$ cat src/rtl/fp_add_normalizer_if.sv
// Handshake and data bundle between the adder/LOD stage, the post-add
// normalizer and the result packer. The slave modport is the normalizer side.
interface fp_add_normalizer_if #(
   parameter int MANT_BITS = 24,
   parameter int EXP_BITS  = 8,
   parameter int LZC_BITS  = 5
);
   logic                 in_valid;
   logic                 in_ready;
   logic                 in_sign;
   logic [EXP_BITS-1:0]  in_exp;
   logic                 in_carry;
   logic [MANT_BITS-1:0] in_mant;
   logic [LZC_BITS-1:0]  in_lzc;
   logic                 out_valid;
   logic                 out_ready;
   logic                 out_sign;
   logic [EXP_BITS-1:0]  out_exp;
   logic [MANT_BITS-2:0] out_frac;
   logic                 out_zero;
   logic                 out_overflow;
   logic                 out_underflow;

   modport master (
      output in_valid, in_sign, in_exp, in_carry, in_mant, in_lzc, out_ready,
      input  in_ready, out_valid, out_sign, out_exp, out_frac,
             out_zero, out_overflow, out_underflow
   );

   modport slave (
      input  in_valid, in_sign, in_exp, in_carry, in_mant, in_lzc, out_ready,
      output in_ready, out_valid, out_sign, out_exp, out_frac,
             out_zero, out_overflow, out_underflow
   );
endinterface

$ cat src/rtl/fp_add_normalizer.sv
// Post-add normalization: stage 1 classifies the sum and computes the shift
// amount and adjusted exponent; stage 2 shifts, saturates and registers the
// packed-ready sign/exponent/fraction with status flags. No rounding here.
module fp_add_normalizer #(
   parameter int MANT_BITS = 24,
   parameter int EXP_BITS  = 8,
   parameter int LZC_BITS  = 5
) (
   input logic                clk,
   input logic                n_rst,
   fp_add_normalizer_if.slave bus
);
   localparam int XW = EXP_BITS + 2;
   localparam logic [EXP_BITS-1:0]  EXP_MAX   = {EXP_BITS{1'b1}};
   localparam logic signed [XW-1:0] EXP_MAX_X = {2'b00, EXP_MAX};
   localparam logic signed [XW-1:0] EXP_ZERO  = {XW{1'b0}};
   localparam logic [LZC_BITS-1:0]  SH_MAX    = LZC_BITS'(MANT_BITS - 1);

   typedef enum logic [1:0] {
      MODE_NORM    = 2'd0,
      MODE_CARRY   = 2'd1,
      MODE_ZERO    = 2'd2,
      MODE_SPECIAL = 2'd3
   } mode_e;

   // stage 1 registers
   logic                 s1_valid_q, s1_valid_d;
   logic                 s1_sign_q,  s1_sign_d;
   mode_e                s1_mode_q,  s1_mode_d;
   logic signed [XW-1:0] s1_exp_q,   s1_exp_d;
   logic [LZC_BITS-1:0]  s1_sh_q,    s1_sh_d;
   logic [MANT_BITS-1:0] s1_mant_q,  s1_mant_d;
   // stage 2 (output) registers
   logic                 s2_valid_q, s2_valid_d;
   logic                 sign_q,     sign_d;
   logic [EXP_BITS-1:0]  exp_q,      exp_d;
   logic [MANT_BITS-2:0] frac_q,     frac_d;
   logic                 zero_q,     zero_d;
   logic                 ovf_q,      ovf_d;
   logic                 unf_q,      unf_d;

   // combinational intermediates
   logic                 s1_adv;
   mode_e                cls_mode;
   logic [LZC_BITS-1:0]  cls_sh;
   logic signed [XW-1:0] cls_adj;
   logic signed [XW-1:0] cls_exp;
   logic [MANT_BITS-1:0] norm_mant;
   logic [EXP_BITS-1:0]  res_exp;
   logic [MANT_BITS-2:0] res_frac;
   logic                 res_zero, res_ovf, res_unf;

   assign s1_adv       = !s2_valid_q || bus.out_ready;
   assign bus.in_ready = !s1_valid_q || s1_adv;

   // Stage 1 classification: mode, shift amount and adjusted exponent.
   always_comb begin
      cls_mode = MODE_NORM;
      cls_sh   = {LZC_BITS{1'b0}};
      cls_adj  = {XW{1'b0}};
      if (bus.in_exp == EXP_MAX) begin
         cls_mode = MODE_SPECIAL;
      end else if (!bus.in_carry && (bus.in_mant == {MANT_BITS{1'b0}})) begin
         cls_mode = MODE_ZERO;
      end else if (bus.in_carry) begin
         cls_mode = MODE_CARRY;
         cls_adj  = XW'(1);
      end else begin
         cls_mode = MODE_NORM;
         // A lone LSB has a known position; an out-of-range count is clamped.
         if ((bus.in_mant[MANT_BITS-1:1] == {(MANT_BITS-1){1'b0}}) || (bus.in_lzc > SH_MAX)) begin
            cls_sh = SH_MAX;
         end else begin
            cls_sh = bus.in_lzc;
         end
         cls_adj = -$signed({{(XW-LZC_BITS){1'b0}}, cls_sh});
      end
      cls_exp = $signed({2'b00, bus.in_exp}) + cls_adj;
   end

   // Stage 2 datapath: shift the held mantissa and saturate the exponent.
   always_comb begin
      if (s1_mode_q == MODE_CARRY) begin
         norm_mant = {1'b1, s1_mant_q[MANT_BITS-1:1]};
      end else begin
         norm_mant = s1_mant_q << s1_sh_q;
      end
      res_exp  = {EXP_BITS{1'b0}};
      res_frac = {(MANT_BITS-1){1'b0}};
      res_zero = 1'b0;
      res_ovf  = 1'b0;
      res_unf  = 1'b0;
      case (s1_mode_q)
         MODE_SPECIAL: begin
            res_exp  = EXP_MAX;
            res_frac = s1_mant_q[MANT_BITS-2:0];
         end
         MODE_ZERO: begin
            res_zero = 1'b1;
         end
         MODE_CARRY: begin
            if (s1_exp_q >= EXP_MAX_X) begin
               res_exp = EXP_MAX;
               res_ovf = 1'b1;
            end else begin
               res_exp  = s1_exp_q[EXP_BITS-1:0];
               res_frac = norm_mant[MANT_BITS-2:0];
            end
         end
         MODE_NORM: begin
            if (s1_exp_q <= EXP_ZERO) begin
               res_unf = 1'b1;
            end else begin
               res_exp  = s1_exp_q[EXP_BITS-1:0];
               res_frac = norm_mant[MANT_BITS-2:0];
            end
         end
         default: begin
            res_exp = {EXP_BITS{1'b0}};
         end
      endcase
   end

   // Next-state for both stages: load on advance, otherwise hold.
   always_comb begin
      s1_valid_d = s1_valid_q;
      s1_sign_d  = s1_sign_q;
      s1_mode_d  = s1_mode_q;
      s1_exp_d   = s1_exp_q;
      s1_sh_d    = s1_sh_q;
      s1_mant_d  = s1_mant_q;
      s2_valid_d = s2_valid_q;
      sign_d     = sign_q;
      exp_d      = exp_q;
      frac_d     = frac_q;
      zero_d     = zero_q;
      ovf_d      = ovf_q;
      unf_d      = unf_q;
      if (bus.in_ready) begin
         s1_valid_d = bus.in_valid;
         if (bus.in_valid) begin
            s1_sign_d = bus.in_sign;
            s1_mode_d = cls_mode;
            s1_exp_d  = cls_exp;
            s1_sh_d   = cls_sh;
            s1_mant_d = bus.in_mant;
         end else begin
            s1_mant_d = s1_mant_q;
         end
      end else begin
         s1_valid_d = s1_valid_q;
      end
      if (s1_adv) begin
         s2_valid_d = s1_valid_q;
         if (s1_valid_q) begin
            sign_d = s1_sign_q;
            exp_d  = res_exp;
            frac_d = res_frac;
            zero_d = res_zero;
            ovf_d  = res_ovf;
            unf_d  = res_unf;
         end else begin
            sign_d = sign_q;
         end
      end else begin
         s2_valid_d = s2_valid_q;
      end
   end

   // Pipeline registers with synchronous active-low reset.
   always_ff @(posedge clk) begin
      if (!n_rst) begin
         s1_valid_q <= 1'b0;
         s1_sign_q  <= 1'b0;
         s1_mode_q  <= MODE_NORM;
         s1_exp_q   <= {XW{1'b0}};
         s1_sh_q    <= {LZC_BITS{1'b0}};
         s1_mant_q  <= {MANT_BITS{1'b0}};
         s2_valid_q <= 1'b0;
         sign_q     <= 1'b0;
         exp_q      <= {EXP_BITS{1'b0}};
         frac_q     <= {(MANT_BITS-1){1'b0}};
         zero_q     <= 1'b0;
         ovf_q      <= 1'b0;
         unf_q      <= 1'b0;
      end else begin
         s1_valid_q <= s1_valid_d;
         s1_sign_q  <= s1_sign_d;
         s1_mode_q  <= s1_mode_d;
         s1_exp_q   <= s1_exp_d;
         s1_sh_q    <= s1_sh_d;
         s1_mant_q  <= s1_mant_d;
         s2_valid_q <= s2_valid_d;
         sign_q     <= sign_d;
         exp_q      <= exp_d;
         frac_q     <= frac_d;
         zero_q     <= zero_d;
         ovf_q      <= ovf_d;
         unf_q      <= unf_d;
      end
   end

   assign bus.out_valid     = s2_valid_q;
   assign bus.out_sign      = sign_q;
   assign bus.out_exp       = exp_q;
   assign bus.out_frac      = frac_q;
   assign bus.out_zero      = zero_q;
   assign bus.out_overflow  = ovf_q;
   assign bus.out_underflow = unf_q;
endmodule

$ cat src/flat_wrapper.sv
// flat-port wrapper written by rule: the top's interface ports become plain ports
module fp_add_normalizer_flat 
#(
   parameter int MANT_BITS = 24,
   parameter int EXP_BITS  = 8,
   parameter int LZC_BITS  = 5
)
  (clk, n_rst, bus_in_valid, bus_in_sign, bus_in_exp, bus_in_carry, bus_in_mant, bus_in_lzc, bus_out_ready, bus_in_ready, bus_out_valid, bus_out_sign, bus_out_exp, bus_out_frac, bus_out_zero, bus_out_overflow, bus_out_underflow);
  fp_add_normalizer_if #(.MANT_BITS(MANT_BITS), .EXP_BITS(EXP_BITS), .LZC_BITS(LZC_BITS)) bus_i ();
  input logic clk;
  input logic n_rst;
  input wire logic [$bits(bus_i.in_valid)-1:0] bus_in_valid;
  input wire logic [$bits(bus_i.in_sign)-1:0] bus_in_sign;
  input wire logic [$bits(bus_i.in_exp)-1:0] bus_in_exp;
  input wire logic [$bits(bus_i.in_carry)-1:0] bus_in_carry;
  input wire logic [$bits(bus_i.in_mant)-1:0] bus_in_mant;
  input wire logic [$bits(bus_i.in_lzc)-1:0] bus_in_lzc;
  input wire logic [$bits(bus_i.out_ready)-1:0] bus_out_ready;
  output wire logic [$bits(bus_i.in_ready)-1:0] bus_in_ready;
  output wire logic [$bits(bus_i.out_valid)-1:0] bus_out_valid;
  output wire logic [$bits(bus_i.out_sign)-1:0] bus_out_sign;
  output wire logic [$bits(bus_i.out_exp)-1:0] bus_out_exp;
  output wire logic [$bits(bus_i.out_frac)-1:0] bus_out_frac;
  output wire logic [$bits(bus_i.out_zero)-1:0] bus_out_zero;
  output wire logic [$bits(bus_i.out_overflow)-1:0] bus_out_overflow;
  output wire logic [$bits(bus_i.out_underflow)-1:0] bus_out_underflow;
  assign bus_i.in_valid = bus_in_valid;
  assign bus_i.in_sign = bus_in_sign;
  assign bus_i.in_exp = bus_in_exp;
  assign bus_i.in_carry = bus_in_carry;
  assign bus_i.in_mant = bus_in_mant;
  assign bus_i.in_lzc = bus_in_lzc;
  assign bus_i.out_ready = bus_out_ready;
  assign bus_in_ready = bus_i.in_ready;
  assign bus_out_valid = bus_i.out_valid;
  assign bus_out_sign = bus_i.out_sign;
  assign bus_out_exp = bus_i.out_exp;
  assign bus_out_frac = bus_i.out_frac;
  assign bus_out_zero = bus_i.out_zero;
  assign bus_out_overflow = bus_i.out_overflow;
  assign bus_out_underflow = bus_i.out_underflow;
  fp_add_normalizer #(.MANT_BITS(MANT_BITS), .EXP_BITS(EXP_BITS), .LZC_BITS(LZC_BITS)) u_core (.clk(clk), .n_rst(n_rst), .bus(bus_i));
endmodule
$ cat config.mk
export PLATFORM = ihp-sg13g2
export DESIGN_NAME = fp_add_normalizer_flat
export DESIGN_NICKNAME = d
export VERILOG_FILES = /design/src/rtl/fp_add_normalizer_if.sv /design/src/rtl/fp_add_normalizer.sv /design/src/flat_wrapper.sv
export SDC_FILE = /design/constraint.sdc
export NUM_CORES = 1
export LEC_CHECK = 0
export BUFFER_PORTS_ARGS = -buffer_cell sg13g2_buf_2
export CORE_ASPECT_RATIO = 0.5
export CORE_MARGIN = 22
export CORE_UTILIZATION = 50
export CTS_CLUSTER_DIAMETER = 80
export DETAILED_ROUTE_END_ITERATION = 7
export GPL_TIMING_DRIVEN = 1
export PLACE_DENSITY = 0.71
export RECOVER_POWER = 25
export SYNTH_ARGS = -nofsm -noshare
export SYNTH_HDL_FRONTEND = slang
export SYNTH_SLANG_ARGS = --single-unit
$ cat constraint.sdc
create_clock -name clk -period 2.46 [get_ports clk]
set_clock_uncertainty 0.15 [all_clocks]
set_input_delay 0.246 -clock clk [delete_from_list [all_inputs] [get_ports clk]]
set_output_delay 0.246 -clock clk [all_outputs]
set_load 0.03 [all_outputs]
==> run_summary.xml, run 1 <==
<?xml version="1.0" encoding="UTF-8"?>
<metrics>
  <group name="setup_path">
    <metric name="critical_r2r_launch" unit="">u_core.s1_sh_q[1]</metric>
    <metric name="critical_path_arrival" unit="ps">2270</metric>
    <metric name="crit_fanout" unit="">8</metric>
    <metric name="critical_path.reg2reg.endpoint" unit="">u_core.bus.out_frac[17]</metric>
    <metric name="worstRegToRegCells" unit="">9</metric>
    <metric name="rrSetupSlack" unit="ps">660</metric>
    <metric name="timing.setup.critical_path_class" unit="">in -&gt; reg</metric>
    <metric name="worst_setup_path_start_kind" unit="">input pin</metric>
    <metric name="critPathCaptureType" unit="">flip-flop</metric>
    <metric name="required_arrival_time_at_the_worst_endpoint" unit="ps">2460</metric>
  </group>
  <group name="hold_path">
    <metric name="whs_path_depth" unit="">3</metric>
    <metric name="hold-path-endpoint" unit="">u_core.s1_mant_q[14]</metric>
    <metric name="hold_class" unit="">in -&gt; reg</metric>
    <metric name="holdCritStartpoint" unit="">bus_in_mant[14]</metric>
  </group>
  <group name="floorplanning">
    <metric name="floorplan.die.width" unit="um">242</metric>
    <metric name="tapcell_cnt" unit="">0</metric>
    <metric name="design.die.area" unit="um2">34600</metric>
    <metric name="die_h" unit="um">143</metric>
    <metric name="initial_utilization" unit="%">50.4</metric>
    <metric name="placeableCoreArea" unit="um2">19400</metric>
    <metric name="number_of_primary_i_o_pins" unit="">80</metric>
    <metric name="std_cell_rows" unit="">26</metric>
  </group>
  <group name="global_route">
    <metric name="grtUsagemetal3" unit="%">13.2</metric>
    <metric name="grt_use_metal2" unit="%">21.3</metric>
    <metric name="global_route.peak_usage_layer" unit="">Metal2</metric>
    <metric name="antenna_found_initial" unit="">0</metric>
    <metric name="grt_pass1_vias" unit="">5366</metric>
    <metric name="grt-ovfl-total" unit="">0</metric>
    <metric name="metal4_usage" unit="%">0.0394</metric>
    <metric name="grt_pass1_wl" unit="um">34000</metric>
    <metric name="groute.usage.overall" unit="%">8.38</metric>
    <metric name="grt_max_degree" unit="">17</metric>
  </group>
  <group name="layout">
    <metric name="post_layout_nets" unit="">919</metric>
    <metric name="fin_cells" unit="">876</metric>
    <metric name="design_area" unit="um2">12100</metric>
    <metric name="antenna_cells" unit="">0</metric>
    <metric name="area_growth_syn_to_layout" unit="%">23.3</metric>
    <metric name="fraction_of_final_layout_cells_sized_beyond_drive_strength_1" unit="%">9.70</metric>
  </group>
  <group name="run_status">
    <metric name="status" unit="">finished with violations</metric>
    <metric name="violated_checks" unit="">fanout limit</metric>
  </group>
  <group name="clock_tree">
    <metric name="tritoncts_clock_tree" unit="">built</metric>
    <metric name="insertion_delay" unit="ps">290</metric>
    <metric name="cts-buffers-inserted" unit="">17</metric>
    <metric name="ctsHtreeMaxLevel" unit="">4</metric>
    <metric name="clockRootBuffer" unit="">buf_8</metric>
    <metric name="cts-resized-gates" unit="">0</metric>
    <metric name="clock_sinks" unit="">78</metric>
    <metric name="ctsLongestPathBuffers" unit="">2</metric>
    <metric name="clkTransAtPathRegs" unit="ps">30</metric>
  </group>
  <group name="placed_design">
    <metric name="gp_congestion" unit="">0.482</metric>
    <metric name="port-buffer-count" unit="">79</metric>
    <metric name="placement.cell_area" unit="um2">11000</metric>
    <metric name="dp.cells" unit="">830</metric>
    <metric name="place.detailed.hpwl" unit="um">17000</metric>
  </group>
  <group name="routing">
    <metric name="drc" unit="">0</metric>
    <metric name="routed_via_density" unit="">5.95</metric>
    <metric name="drt_iter0_drc" unit="">256</metric>
    <metric name="count_of_tritonroute_iterations_in_the_first_routing_pass" unit="">5</metric>
    <metric name="route.detailed.wl_per_inst" unit="um">24.5</metric>
    <metric name="dr_total_vias" unit="">5208</metric>
    <metric name="drtAntennaViolNets" unit="">0</metric>
    <metric name="drt-total-wl" unit="um">21400</metric>
  </group>
  <group name="sta">
    <metric name="final_min_period_over_clock_period" unit="%">92.4</metric>
    <metric name="fanout_violations" unit="">1</metric>
    <metric name="fmaxAchievable" unit="MHz">440</metric>
    <metric name="final_hold_viol_count" unit="">0</metric>
    <metric name="report.final.slew_viol_count" unit="">0</metric>
    <metric name="report.final.setup_viol" unit="">0</metric>
    <metric name="max_slew.worst_pin.slew" unit="ps">508</metric>
    <metric name="worst_slew_margin_rel" unit="%">79.8</metric>
    <metric name="setup_tns" unit="ps">0</metric>
    <metric name="period_needed" unit="ps">2270</metric>
    <metric name="fin_worst_hold_slack" unit="ps">21.7</metric>
  </group>
  <group name="logic_synthesis">
    <metric name="syn-instance-count" unit="">676</metric>
    <metric name="warnings_synthesis" unit="">1</metric>
    <metric name="synthMuxAreaShare" unit="%">10.6</metric>
    <metric name="combinational_family_with_the_most_area_after_synthesis" unit="">simple AND/OR/NAND/NOR gates</metric>
    <metric name="synth_area" unit="um2">9810</metric>
    <metric name="synth_simple_gate_area_share" unit="%">23.4</metric>
    <metric name="synthesis.area_per_instance" unit="um2">14.5</metric>
    <metric name="synth_xor_area_share" unit="%">1.48</metric>
    <metric name="dominantRegCellSynth" unit="">dfrbpq_1</metric>
    <metric name="synthDistinctLibCells" unit="">36</metric>
    <metric name="number_of_register_bits_inferred_by_synthesis" unit="">78</metric>
    <metric name="sequential_share_of_the_synthesized_area" unit="%">39.0</metric>
    <metric name="synth_compound_area_share" unit="%">18.8</metric>
  </group>
  <group name="power">
    <metric name="comb_power_share" unit="%">13.0</metric>
    <metric name="power_density" unit="nW/um2">307</metric>
    <metric name="clock_power_share" unit="%">37.2</metric>
    <metric name="power.internal" unit="W">0.00298</metric>
    <metric name="power.leakage" unit="nW">521</metric>
    <metric name="power.net_switching" unit="W">0.000737</metric>
    <metric name="power.sequential.fraction" unit="%">49.8</metric>
    <metric name="switching_share" unit="%">19.8</metric>
    <metric name="max-vdd-ir-drop" unit="V">0.0239</metric>
    <metric name="total_power" unit="W">0.00372</metric>
  </group>
  <group name="flow_run">
    <metric name="drv_cap" unit="">0</metric>
  </group>
</metrics>
synth_stat cells (2+ instances only):
| master | number | area share [%] |
|---|---|---|
| nand2_1 | 119 | 8.8 |
| a21oi_1 | 93 | 8.6 |
| dfrbpq_1 | 78 | 39 |
| nor2_1 | 53 | 3.9 |
| o21ai_1 | 52 | 4.8 |
| mux2_1 | 51 | 9.4 |
| buf_1 | 49 | 3.6 |
| a221oi_1 | 21 | 3.1 |
| nor3_1 | 20 | 1.9 |
| inv_1 | 18 | 1.0 |
| nand3_1 | 16 | 1.5 |
| nor2b_1 | 13 | 1.2 |
| and2_1 | 12 | 1.1 |
| a22oi_1 | 10 | 1.1 |
| nand4_1 | 8 | 0.89 |
| xnor2_1 | 8 | 1.2 |
| a21o_1 | 7 | 0.91 |
| nand2b_1 | 5 | 0.46 |
| nor4_1 | 5 | 0.56 |
| nor4_2 | 5 | 1.1 |
| and3_1 | 4 | 0.52 |
| buf_8 | 4 | 0.96 |
| and4_1 | 3 | 0.44 |
| buf_4 | 3 | 0.44 |
| mux4_1 | 3 | 1.2 |
| a21oi_2 | 2 | 0.30 |
| nand3b_1 | 2 | 0.26 |
| or2_1 | 2 | 0.19 |
| or3_1 | 2 | 0.26 |
| xor2_1 | 2 | 0.30 |
how the worst max path moves through the flow:
stage / startpoint / to / slack (ps) / cells after the start
3_5_place_dp: bus_in_mant[8] / u_core.s1_exp_q[6] / 230 / 11
6_report: bus_in_mant[10] / u_core.s1_exp_q[7] / 190 / 11
4_1_cts: bus_in_mant[8] / u_core.s1_exp_q[6] / 160 / 12
2_1_floorplan: bus_in_mant[2] / u_core.s1_exp_q[7] / 570 / 10
5_1_grt: bus_in_mant[10] / u_core.s1_exp_q[7] / -20 / 13
3_3_place_gp: bus_in_mant[8] / u_core.s1_exp_q[6] / 280 / 11
state kept, by name, indices dropped and copies added (netlist names):
signal                    count
u_core.bus.out_exp            8
u_core.s1_sign_q              1
u_core.bus.out_overflow       1
u_core.bus.out_sign           1
u_core.s1_sh_q                5
u_core.bus.out_zero           1
u_core.s1_mant_q             24
u_core.s1_exp_q               9
u_core.bus.out_underflow      1
u_core.s1_valid_q             1
u_core.bus.out_valid          1
u_core.s1_mode_q              2
u_core.bus.out_frac          23
critical path, cell delays in order:
cell and delay (ps):
dlygate4sd3_1 370, buf_2 90, nor4_2 180, and4_1 310, nand3b_1 240, nand4_1 140, nand2_2 120, nand4_1 70
nand3_1 210, mux2_1 180, a221oi_1 120
layout by cell type (no fill, tap or decap), types with 10 or more instances in the layout:
cell | synthesis | routed
a221oi_1 | 21 | 21
dfrbpq_1 | 78 | 78
nand2_1 | 119 | 119
nand3_1 | 16 | 16
o21ai_1 | 52 | 52
dlygate4sd3_1 | 0 | 25
mux2_1 | 51 | 51
a22oi_1 | 10 | 10
nor2_1 | 53 | 53
nor2b_1 | 13 | 13
tiehi | 1 | 78
nor3_1 | 20 | 20
buf_1 | 49 | 79
a21oi_1 | 93 | 93
buf_16 | 1 | 16
inv_1 | 18 | 20
and2_1 | 12 | 12
buf_2 | 1 | 57
routing by layer:
metal,vias up,wire (um)
Metal5,-,0
Metal1,2756,-
Metal4,0,625
Metal2,2338,11700
Metal3,114,9080
layout make-up:
class                           count  area [um2]
Fill cell                        1057        7350
Inverter                           18        98.0
Sequential cell                    78        3820
Clock inverter                      2        10.9
Clock buffer                       17         749
Tie cell                           78         566
Timing Repair Buffer              162        1510
Multi-Input combinational cell    521        5330
stage by stage:
stage / util, % / setup slack, ps
finish: 62.2 / 186
floorplan: - / 568
global route: 62.2 / -20.5
global placement: 56.3 / 277
CTS: 62.4 / 155
detailed placement: 56.3 / 232
power by group through the flow:
stage	clock, W	sequential [W]	combinational [W]
global placement	0	0.00186	0.000448
CTS	0.00140	0.00185	0.000482
detailed placement	0	0.00187	0.000456
finish	0.00138	0.00185	0.000483
global route	0.00144	0.00186	0.000529
floorplan	0	0.00188	0.000298
cell families after synthesis:
logic type | count (synthesis)
XOR/XNOR | 10
AND/OR/NAND/NOR | 272
buffers and inverters | 76
AO/OA/AOI/OAI | 185
flip-flops | 78
multiplexers | 54
other | 1
timing repair:
item                       4_1_cts  5_1_grt
setup buffers                    0        2
hold endpoints to repair        25        0
hold buffers                    25        0
setup endpoints to repair        0        2
No activity file was read; power rests on OpenSTA's default activity.
==> inputs of run 2 (changes only) <==
--- a/config.mk
+++ b/config.mk
@@ -9,6 +9,7 @@
 export CORE_ASPECT_RATIO = 0.5
 export CORE_MARGIN = 22
 export CORE_UTILIZATION = 50
+export CTS_BUF_LIST = sg13g2_buf_4
 export CTS_CLUSTER_DIAMETER = 80
 export DETAILED_ROUTE_END_ITERATION = 7
 export GPL_TIMING_DRIVEN = 1
==> run_summary.xml, run 2 (synthesis results as in run 1) <==
<?xml version="1.0" encoding="UTF-8"?>
<metrics>
  <group name="layout">
    <metric name="fillCellCount" unit="">1102</metric>
    <metric name="registers.top_by_ff_count" unit="">u_core.s1_mant_q</metric>
    <metric name="fraction_of_final_layout_cells_sized_beyond_drive_strength_1" unit="%">9.69</metric>
    <metric name="design_area" unit="um2">11600</metric>
    <metric name="antenna_cells" unit="">0</metric>
    <metric name="layout_commonest_cell" unit="">nand2_1</metric>
    <metric name="area_growth_syn_to_layout" unit="%">18.3</metric>
    <metric name="mostFrequentLayoutCells" unit="">nand2_1 (119), a21oi_1 (93), buf_1 (79), dfrbpq_1 (78), tiehi (78)</metric>
    <metric name="post_layout_nets" unit="">920</metric>
    <metric name="largest_reg_flops" unit="">24</metric>
  </group>
  <group name="flow_run">
    <metric name="drv_cap" unit="">0</metric>
  </group>
  <group name="power">
    <metric name="max-vdd-ir-drop" unit="V">0.00638</metric>
    <metric name="power_density" unit="nW/um2">247</metric>
    <metric name="power.leakage" unit="nW">533</metric>
  </group>
  <group name="routing">
    <metric name="maxUsedRoutingLayer" unit="">Metal4</metric>
    <metric name="count_of_tritonroute_iterations_in_the_first_routing_pass" unit="">5</metric>
    <metric name="dr_total_vias" unit="">5201</metric>
    <metric name="drt-total-wl" unit="um">21400</metric>
    <metric name="route.detailed.wl_per_inst" unit="um">24.4</metric>
    <metric name="metal4_wirelength_from_detailed_routing" unit="um">533</metric>
    <metric name="drtAntennaViolNets" unit="">0</metric>
    <metric name="routed_via_density" unit="">5.93</metric>
    <metric name="route.metal3.wl" unit="um">9170</metric>
    <metric name="drt_iter0_drc" unit="">317</metric>
    <metric name="wl_metal2" unit="um">11700</metric>
    <metric name="drc" unit="">0</metric>
  </group>
  <group name="setup_path">
    <metric name="critical_path.cell_chain" unit="">dlygate4sd3_1 &gt; buf_2 &gt; nor4_2 &gt; nand4_1 &gt; buf_2 &gt; o21ai_1 &gt; buf_1 &gt; nand4_1 &gt; nand2_2 &gt; nand4_1 &gt; nand3_1 &gt; mux2_1 &gt; a221oi_1</metric>
    <metric name="worst_setup_path_start_kind" unit="">input pin</metric>
    <metric name="crit_fanout" unit="">6</metric>
    <metric name="critPathMostFrequentCell" unit="">nand4_1</metric>
    <metric name="critPathCaptureType" unit="">flip-flop</metric>
    <metric name="worstRegToRegCells" unit="">9</metric>
    <metric name="critical_path_arrival" unit="ps">2280</metric>
    <metric name="maximum_single_stage_delay_on_the_critical_path" unit="ps">370</metric>
    <metric name="timing.critical_path.slowest_stage_cell" unit="">dlygate4sd3_1</metric>
    <metric name="required_arrival_time_at_the_worst_endpoint" unit="ps">2460</metric>
    <metric name="timing.setup.critical_path_class" unit="">in -&gt; reg</metric>
  </group>
  <group name="hold_path">
    <metric name="whs_path_depth" unit="">3</metric>
    <metric name="hold_class" unit="">in -&gt; reg</metric>
  </group>
  <group name="clock_tree">
    <metric name="tritoncts_clock_tree" unit="">built</metric>
    <metric name="clkTransAtPathRegs" unit="ps">40</metric>
    <metric name="insertion_delay" unit="ps">290</metric>
    <metric name="cts-buffers-inserted" unit="">17</metric>
    <metric name="ctsHtreeMaxLevel" unit="">4</metric>
    <metric name="clockRootBuffer" unit="">buf_4</metric>
    <metric name="cts-resized-gates" unit="">0</metric>
    <metric name="clock_sinks" unit="">78</metric>
    <metric name="ctsLongestPathBuffers" unit="">2</metric>
  </group>
  <group name="global_route">
    <metric name="grt_pass1_wl" unit="um">33800</metric>
    <metric name="grt-ovfl-total" unit="">0</metric>
    <metric name="antenna_found_initial" unit="">0</metric>
    <metric name="grt_max_degree" unit="">17</metric>
    <metric name="groute.usage.overall" unit="%">8.34</metric>
    <metric name="grt_pass1_vias" unit="">5360</metric>
  </group>
  <group name="sta">
    <metric name="report.final.slew_viol_count" unit="">0</metric>
    <metric name="final_hold_viol_count" unit="">0</metric>
    <metric name="report.final.setup_viol" unit="">0</metric>
    <metric name="setup_tns" unit="ps">0</metric>
    <metric name="final_min_period_over_clock_period" unit="%">92.7</metric>
    <metric name="fanout_violations" unit="">1</metric>
    <metric name="fmaxAchievable" unit="MHz">439</metric>
    <metric name="max_slew.worst_pin.slew" unit="ps">484</metric>
    <metric name="fin_worst_hold_slack" unit="ps">30.3</metric>
    <metric name="period_needed" unit="ps">2280</metric>
    <metric name="worst_slew_margin_rel" unit="%">80.7</metric>
  </group>
  <group name="floorplanning">
    <metric name="floorplan.die.width" unit="um">242</metric>
    <metric name="initial_utilization" unit="%">50.4</metric>
    <metric name="tapcell_cnt" unit="">0</metric>
    <metric name="placeableCoreArea" unit="um2">19400</metric>
    <metric name="std_cell_rows" unit="">26</metric>
    <metric name="number_of_primary_i_o_pins" unit="">80</metric>
    <metric name="die_h" unit="um">143</metric>
    <metric name="design.die.area" unit="um2">34600</metric>
  </group>
  <group name="run_status">
    <metric name="violated_checks" unit="">fanout limit</metric>
    <metric name="status" unit="">finished with violations</metric>
  </group>
  <group name="placed_design">
    <metric name="port-buffer-count" unit="">79</metric>
    <metric name="placement.cell_area" unit="um2">11000</metric>
    <metric name="gp_congestion" unit="">0.482</metric>
    <metric name="place.detailed.hpwl" unit="um">17000</metric>
  </group>
</metrics>
[run 2: final cells by class]
type,instances,area (um2),area share [%]
inverter,18,98.0,0.844
clock inverter,2,10.9,0.0938
tie,78,566,4.88
clock buffer,17,247,2.13
sequential,78,3820,32.9
timing repair buffer,163,1530,13.2
multi-input combinational,521,5330,45.9
[run 2: path summary, 6_finish.rpt]
| path | from | endpoint | slack (ps) |
|---|---|---|---|
| max reg2reg | u_core.s1_sh_q[1] | u_core.bus.out_frac[17] | 660 |
| min reg2reg | u_core.s1_sign_q | u_core.bus.out_sign | 150 |
| max | bus_in_mant[10] | u_core.s1_exp_q[7] | 180 |
| min | n_rst | u_core.bus.out_exp[7] | 30 |
[run 2: layer usage]
layer,vias up,GRT usage (%)
Metal2,2336,21.3
Metal5,-,0
Metal4,0,0.0394
Metal1,2758,-
Metal3,107,13.1
[run 2: critical path: cells and delay by family]
family                 cells  cell delay, ps
AO/OA/AOI/OAI              2             260
buffers and inverters      4             700
multiplexers               1             190
AND/OR/NAND/NOR            6             880
[run 2: report_power, final]
part / internal [W] / switching, W / total (W)
sequential: 0.00180 / 0.0000443 / 0.00185
combinational: 0.000198 / 0.000286 / 0.000483
clock: 0.000254 / 0.000283 / 0.000538
total: 0.00225 / 0.000613 / 0.00287
[run 2: timing repair]
action / 4_1_cts / 5_1_grt
endpoints found under the hold margin: 26 / 0
hold buffers: 26 / 0
setup buffers: 0 / 2
endpoints found under the setup margin: 0 / 2
[run 2: metrics by stage]
stage	worst slack, ps	util [%]	power (W)	std cells
6_report	180	59.7	0.00287	877
5_1_grt	-30.0	59.7	0.00297	877
4_1_cts	159	59.9	0.00288	875
3_5_place_dp	232	56.3	0.00232	830
3_3_place_gp	277	56.3	0.00231	830
2_1_floorplan	568	-	0.00218	753
==> inputs of run 3 (changes only) <==
--- a/config.mk
+++ b/config.mk
@@ -7,7 +7,6 @@
 export LEC_CHECK = 0
 export BUFFER_PORTS_ARGS = -buffer_cell sg13g2_buf_2
 export CORE_ASPECT_RATIO = 0.5
-export CORE_MARGIN = 22
 export CORE_UTILIZATION = 50
 export CTS_BUF_LIST = sg13g2_buf_4
 export CTS_CLUSTER_DIAMETER = 80
@@ -18,3 +17,4 @@
 export SYNTH_ARGS = -nofsm -noshare
 export SYNTH_HDL_FRONTEND = slang
 export SYNTH_SLANG_ARGS = --single-unit
+export TNS_END_PERCENT = 30
==> run_summary.xml, run 3 (synthesis results as in run 1) <==
<?xml version="1.0" encoding="UTF-8"?>
<metrics>
  <group name="setup_path">
    <metric name="critical_path_arrival" unit="ps">2360</metric>
    <metric name="crit_fanout" unit="">5</metric>
    <metric name="critPathMostFrequentCell" unit="">nand3_1</metric>
    <metric name="critPathCaptureType" unit="">flip-flop</metric>
    <metric name="worstPathBufferInverterCount" unit="">4</metric>
    <metric name="cpLargestDelayFamily" unit="">simple AND/OR/NAND/NOR gates</metric>
    <metric name="worst_setup_path_start_kind" unit="">input pin</metric>
    <metric name="maximum_single_stage_delay_on_the_critical_path" unit="ps">360</metric>
    <metric name="timing.setup.critical_path_class" unit="">in -&gt; reg</metric>
    <metric name="required_arrival_time_at_the_worst_endpoint" unit="ps">2480</metric>
    <metric name="critical_path.cell_chain" unit="">dlygate4sd3_1 &gt; buf_2 &gt; nor4_2 &gt; nand4_1 &gt; o21ai_1 &gt; nand3_1 &gt; a221oi_1 &gt; buf_2 &gt; buf_1 &gt; nand3_1 &gt; mux2_1 &gt; or3_1 &gt; nand3_1</metric>
    <metric name="timing.critical_path.slowest_stage_cell" unit="">dlygate4sd3_1</metric>
  </group>
  <group name="power">
    <metric name="power.net_switching" unit="W">0.000604</metric>
    <metric name="switching_share" unit="%">21.2</metric>
    <metric name="max-vdd-ir-drop" unit="V">0.00537</metric>
    <metric name="power.leakage" unit="nW">492</metric>
    <metric name="clock_power_share" unit="%">18.5</metric>
    <metric name="power.internal" unit="W">0.00225</metric>
    <metric name="power_density" unit="nW/um2">247</metric>
    <metric name="comb_power_share" unit="%">16.8</metric>
    <metric name="power.sequential.fraction" unit="%">64.6</metric>
    <metric name="total_power" unit="W">0.00286</metric>
  </group>
  <group name="run_status">
    <metric name="violated_checks" unit="">fanout limit</metric>
    <metric name="status" unit="">finished with violations</metric>
  </group>
  <group name="sta">
    <metric name="report.final.slew_viol_count" unit="">0</metric>
    <metric name="final_min_period_over_clock_period" unit="%">95.3</metric>
    <metric name="final_critical_path_setup_slack" unit="ps">116</metric>
    <metric name="period_needed" unit="ps">2340</metric>
    <metric name="fmaxAchievable" unit="MHz">427</metric>
    <metric name="final_hold_viol_count" unit="">0</metric>
    <metric name="rsz_0062_raised_after_global_routing" unit="">false</metric>
    <metric name="worst_slew_margin_rel" unit="%">79.4</metric>
    <metric name="max_slew.worst_pin.slew" unit="ps">517</metric>
    <metric name="setup_tns" unit="ps">0</metric>
    <metric name="fanout_violations" unit="">1</metric>
    <metric name="report.final.setup_viol" unit="">0</metric>
  </group>
  <group name="hold_path">
    <metric name="hold_class" unit="">in -&gt; reg</metric>
  </group>
  <group name="global_route">
    <metric name="groute.usage.overall" unit="%">9.21</metric>
    <metric name="grt-ovfl-total" unit="">0</metric>
    <metric name="antenna_found_initial" unit="">0</metric>
    <metric name="grt_pass1_wl" unit="um">33800</metric>
    <metric name="grt_max_degree" unit="">17</metric>
    <metric name="grt_pass1_vias" unit="">5325</metric>
  </group>
  <group name="clock_tree">
    <metric name="clock_sinks" unit="">78</metric>
    <metric name="tritoncts_clock_tree" unit="">built</metric>
    <metric name="ctsHtreeMaxLevel" unit="">4</metric>
    <metric name="cts-resized-gates" unit="">0</metric>
    <metric name="ctsLongestPathBuffers" unit="">2</metric>
    <metric name="clockRootBuffer" unit="">buf_4</metric>
    <metric name="cts-buffers-inserted" unit="">17</metric>
    <metric name="clkTransAtPathRegs" unit="ps">40</metric>
    <metric name="insertion_delay" unit="ps">290</metric>
  </group>
  <group name="layout">
    <metric name="registers.top_by_ff_count" unit="">u_core.s1_mant_q</metric>
    <metric name="fraction_of_final_layout_cells_sized_beyond_drive_strength_1" unit="%">9.26</metric>
    <metric name="layout_commonest_cell" unit="">nand2_1</metric>
    <metric name="mostFrequentLayoutCells" unit="">nand2_1 (119), a21oi_1 (93), buf_1 (80), dfrbpq_1 (78), tiehi (78)</metric>
    <metric name="largest_reg_flops" unit="">24</metric>
    <metric name="post_layout_nets" unit="">918</metric>
    <metric name="antenna_cells" unit="">0</metric>
    <metric name="fin_util" unit="%">62.0</metric>
    <metric name="area_growth_syn_to_layout" unit="%">18.2</metric>
  </group>
  <group name="floorplanning">
    <metric name="initial_utilization" unit="%">52.5</metric>
    <metric name="std_cell_rows" unit="">25</metric>
    <metric name="floorplan.die.width" unit="um">233</metric>
    <metric name="number_of_primary_i_o_pins" unit="">80</metric>
    <metric name="design.die.area" unit="um2">31200</metric>
    <metric name="tapcell_cnt" unit="">0</metric>
    <metric name="placeableCoreArea" unit="um2">18700</metric>
    <metric name="die_h" unit="um">134</metric>
  </group>
  <group name="placed_design">
    <metric name="port-buffer-count" unit="">79</metric>
    <metric name="pre_cts_ws" unit="ps">177</metric>
    <metric name="gp_congestion" unit="">0.479</metric>
    <metric name="place.detailed.hpwl" unit="um">16700</metric>
  </group>
  <group name="routing">
    <metric name="drt_iter0_drc" unit="">342</metric>
    <metric name="drc" unit="">0</metric>
    <metric name="route.detailed.wl_per_inst" unit="um">24.2</metric>
    <metric name="count_of_tritonroute_iterations_in_the_first_routing_pass" unit="">5</metric>
    <metric name="drtAntennaViolNets" unit="">0</metric>
    <metric name="routed_via_density" unit="">6.04</metric>
    <metric name="drt-total-wl" unit="um">21200</metric>
    <metric name="dr_total_vias" unit="">5281</metric>
  </group>
  <group name="flow_run">
    <metric name="drv_cap" unit="">0</metric>
  </group>
</metrics>
-- run 3: final cells by class --
class | instances | area, um2
clock inverter | 2 | 10.9
clock buffer | 17 | 247
multi-input combinational | 521 | 5330
timing repair buffer | 161 | 1510
fill | 1031 | 7100
inverter | 18 | 98.0
sequential | 78 | 3820
tie | 78 | 566
-- run 3: final timing paths --
path	to	from	slack [ps]	depth (start not counted)
setup / recovery	u_core.s1_exp_q[6]	bus_in_mant[2]	120	13
setup reg to reg	u_core.bus.out_frac[13]	u_core.s1_exp_q[4]	620	8
hold / removal	u_core.s1_sh_q[3]	bus_in_lzc[3]	30	3
hold reg to reg	u_core.bus.out_sign	u_core.bus.out_sign	150	2
-- run 3: power by group through the flow --
| stage | Combinational [W] | Sequential, W | Clock, W |
|---|---|---|---|
| CTS | 0.000479 | 0.00185 | 0.000549 |
| floorplan | 0.000298 | 0.00188 | 0 |
| detailed placement | 0.000452 | 0.00187 | 0 |
| global placement | 0.000443 | 0.00187 | 0 |
| finish | 0.000481 | 0.00185 | 0.000530 |
| global route | 0.000531 | 0.00185 | 0.000602 |
-- run 3: worst min-delay path: stages --
cell and delay [ps]:
buf_2 80, nand4_1 50, a21oi_1 60
-- run 3: layer usage --
metal / wire, um / global-route usage, %
Metal3: 9410 / 14.9
Metal5: 0 / 0
Metal2: 11100 / 22.8
Metal4: 657 / 0.0577
-- run 3: per-stage QoR --
| step | std cells | hold slack (ps) | cell area (um2) |
|---|---|---|---|
| floorplan | 753 | 123 | 10400 |
| global placement | 828 | 132 | 10900 |
| detailed placement | 828 | 141 | 10900 |
| CTS | 873 | 0.226 | 11600 |
| global route | 875 | 18.7 | 11600 |
| finish | 875 | 33.8 | 11600 |
-- run 3: timing repair --
action,in CTS,in global routing
endpoints found under the setup margin,0,2
hold endpoints to repair,26,1
hold buffers,26,1
setup buffers,0,1
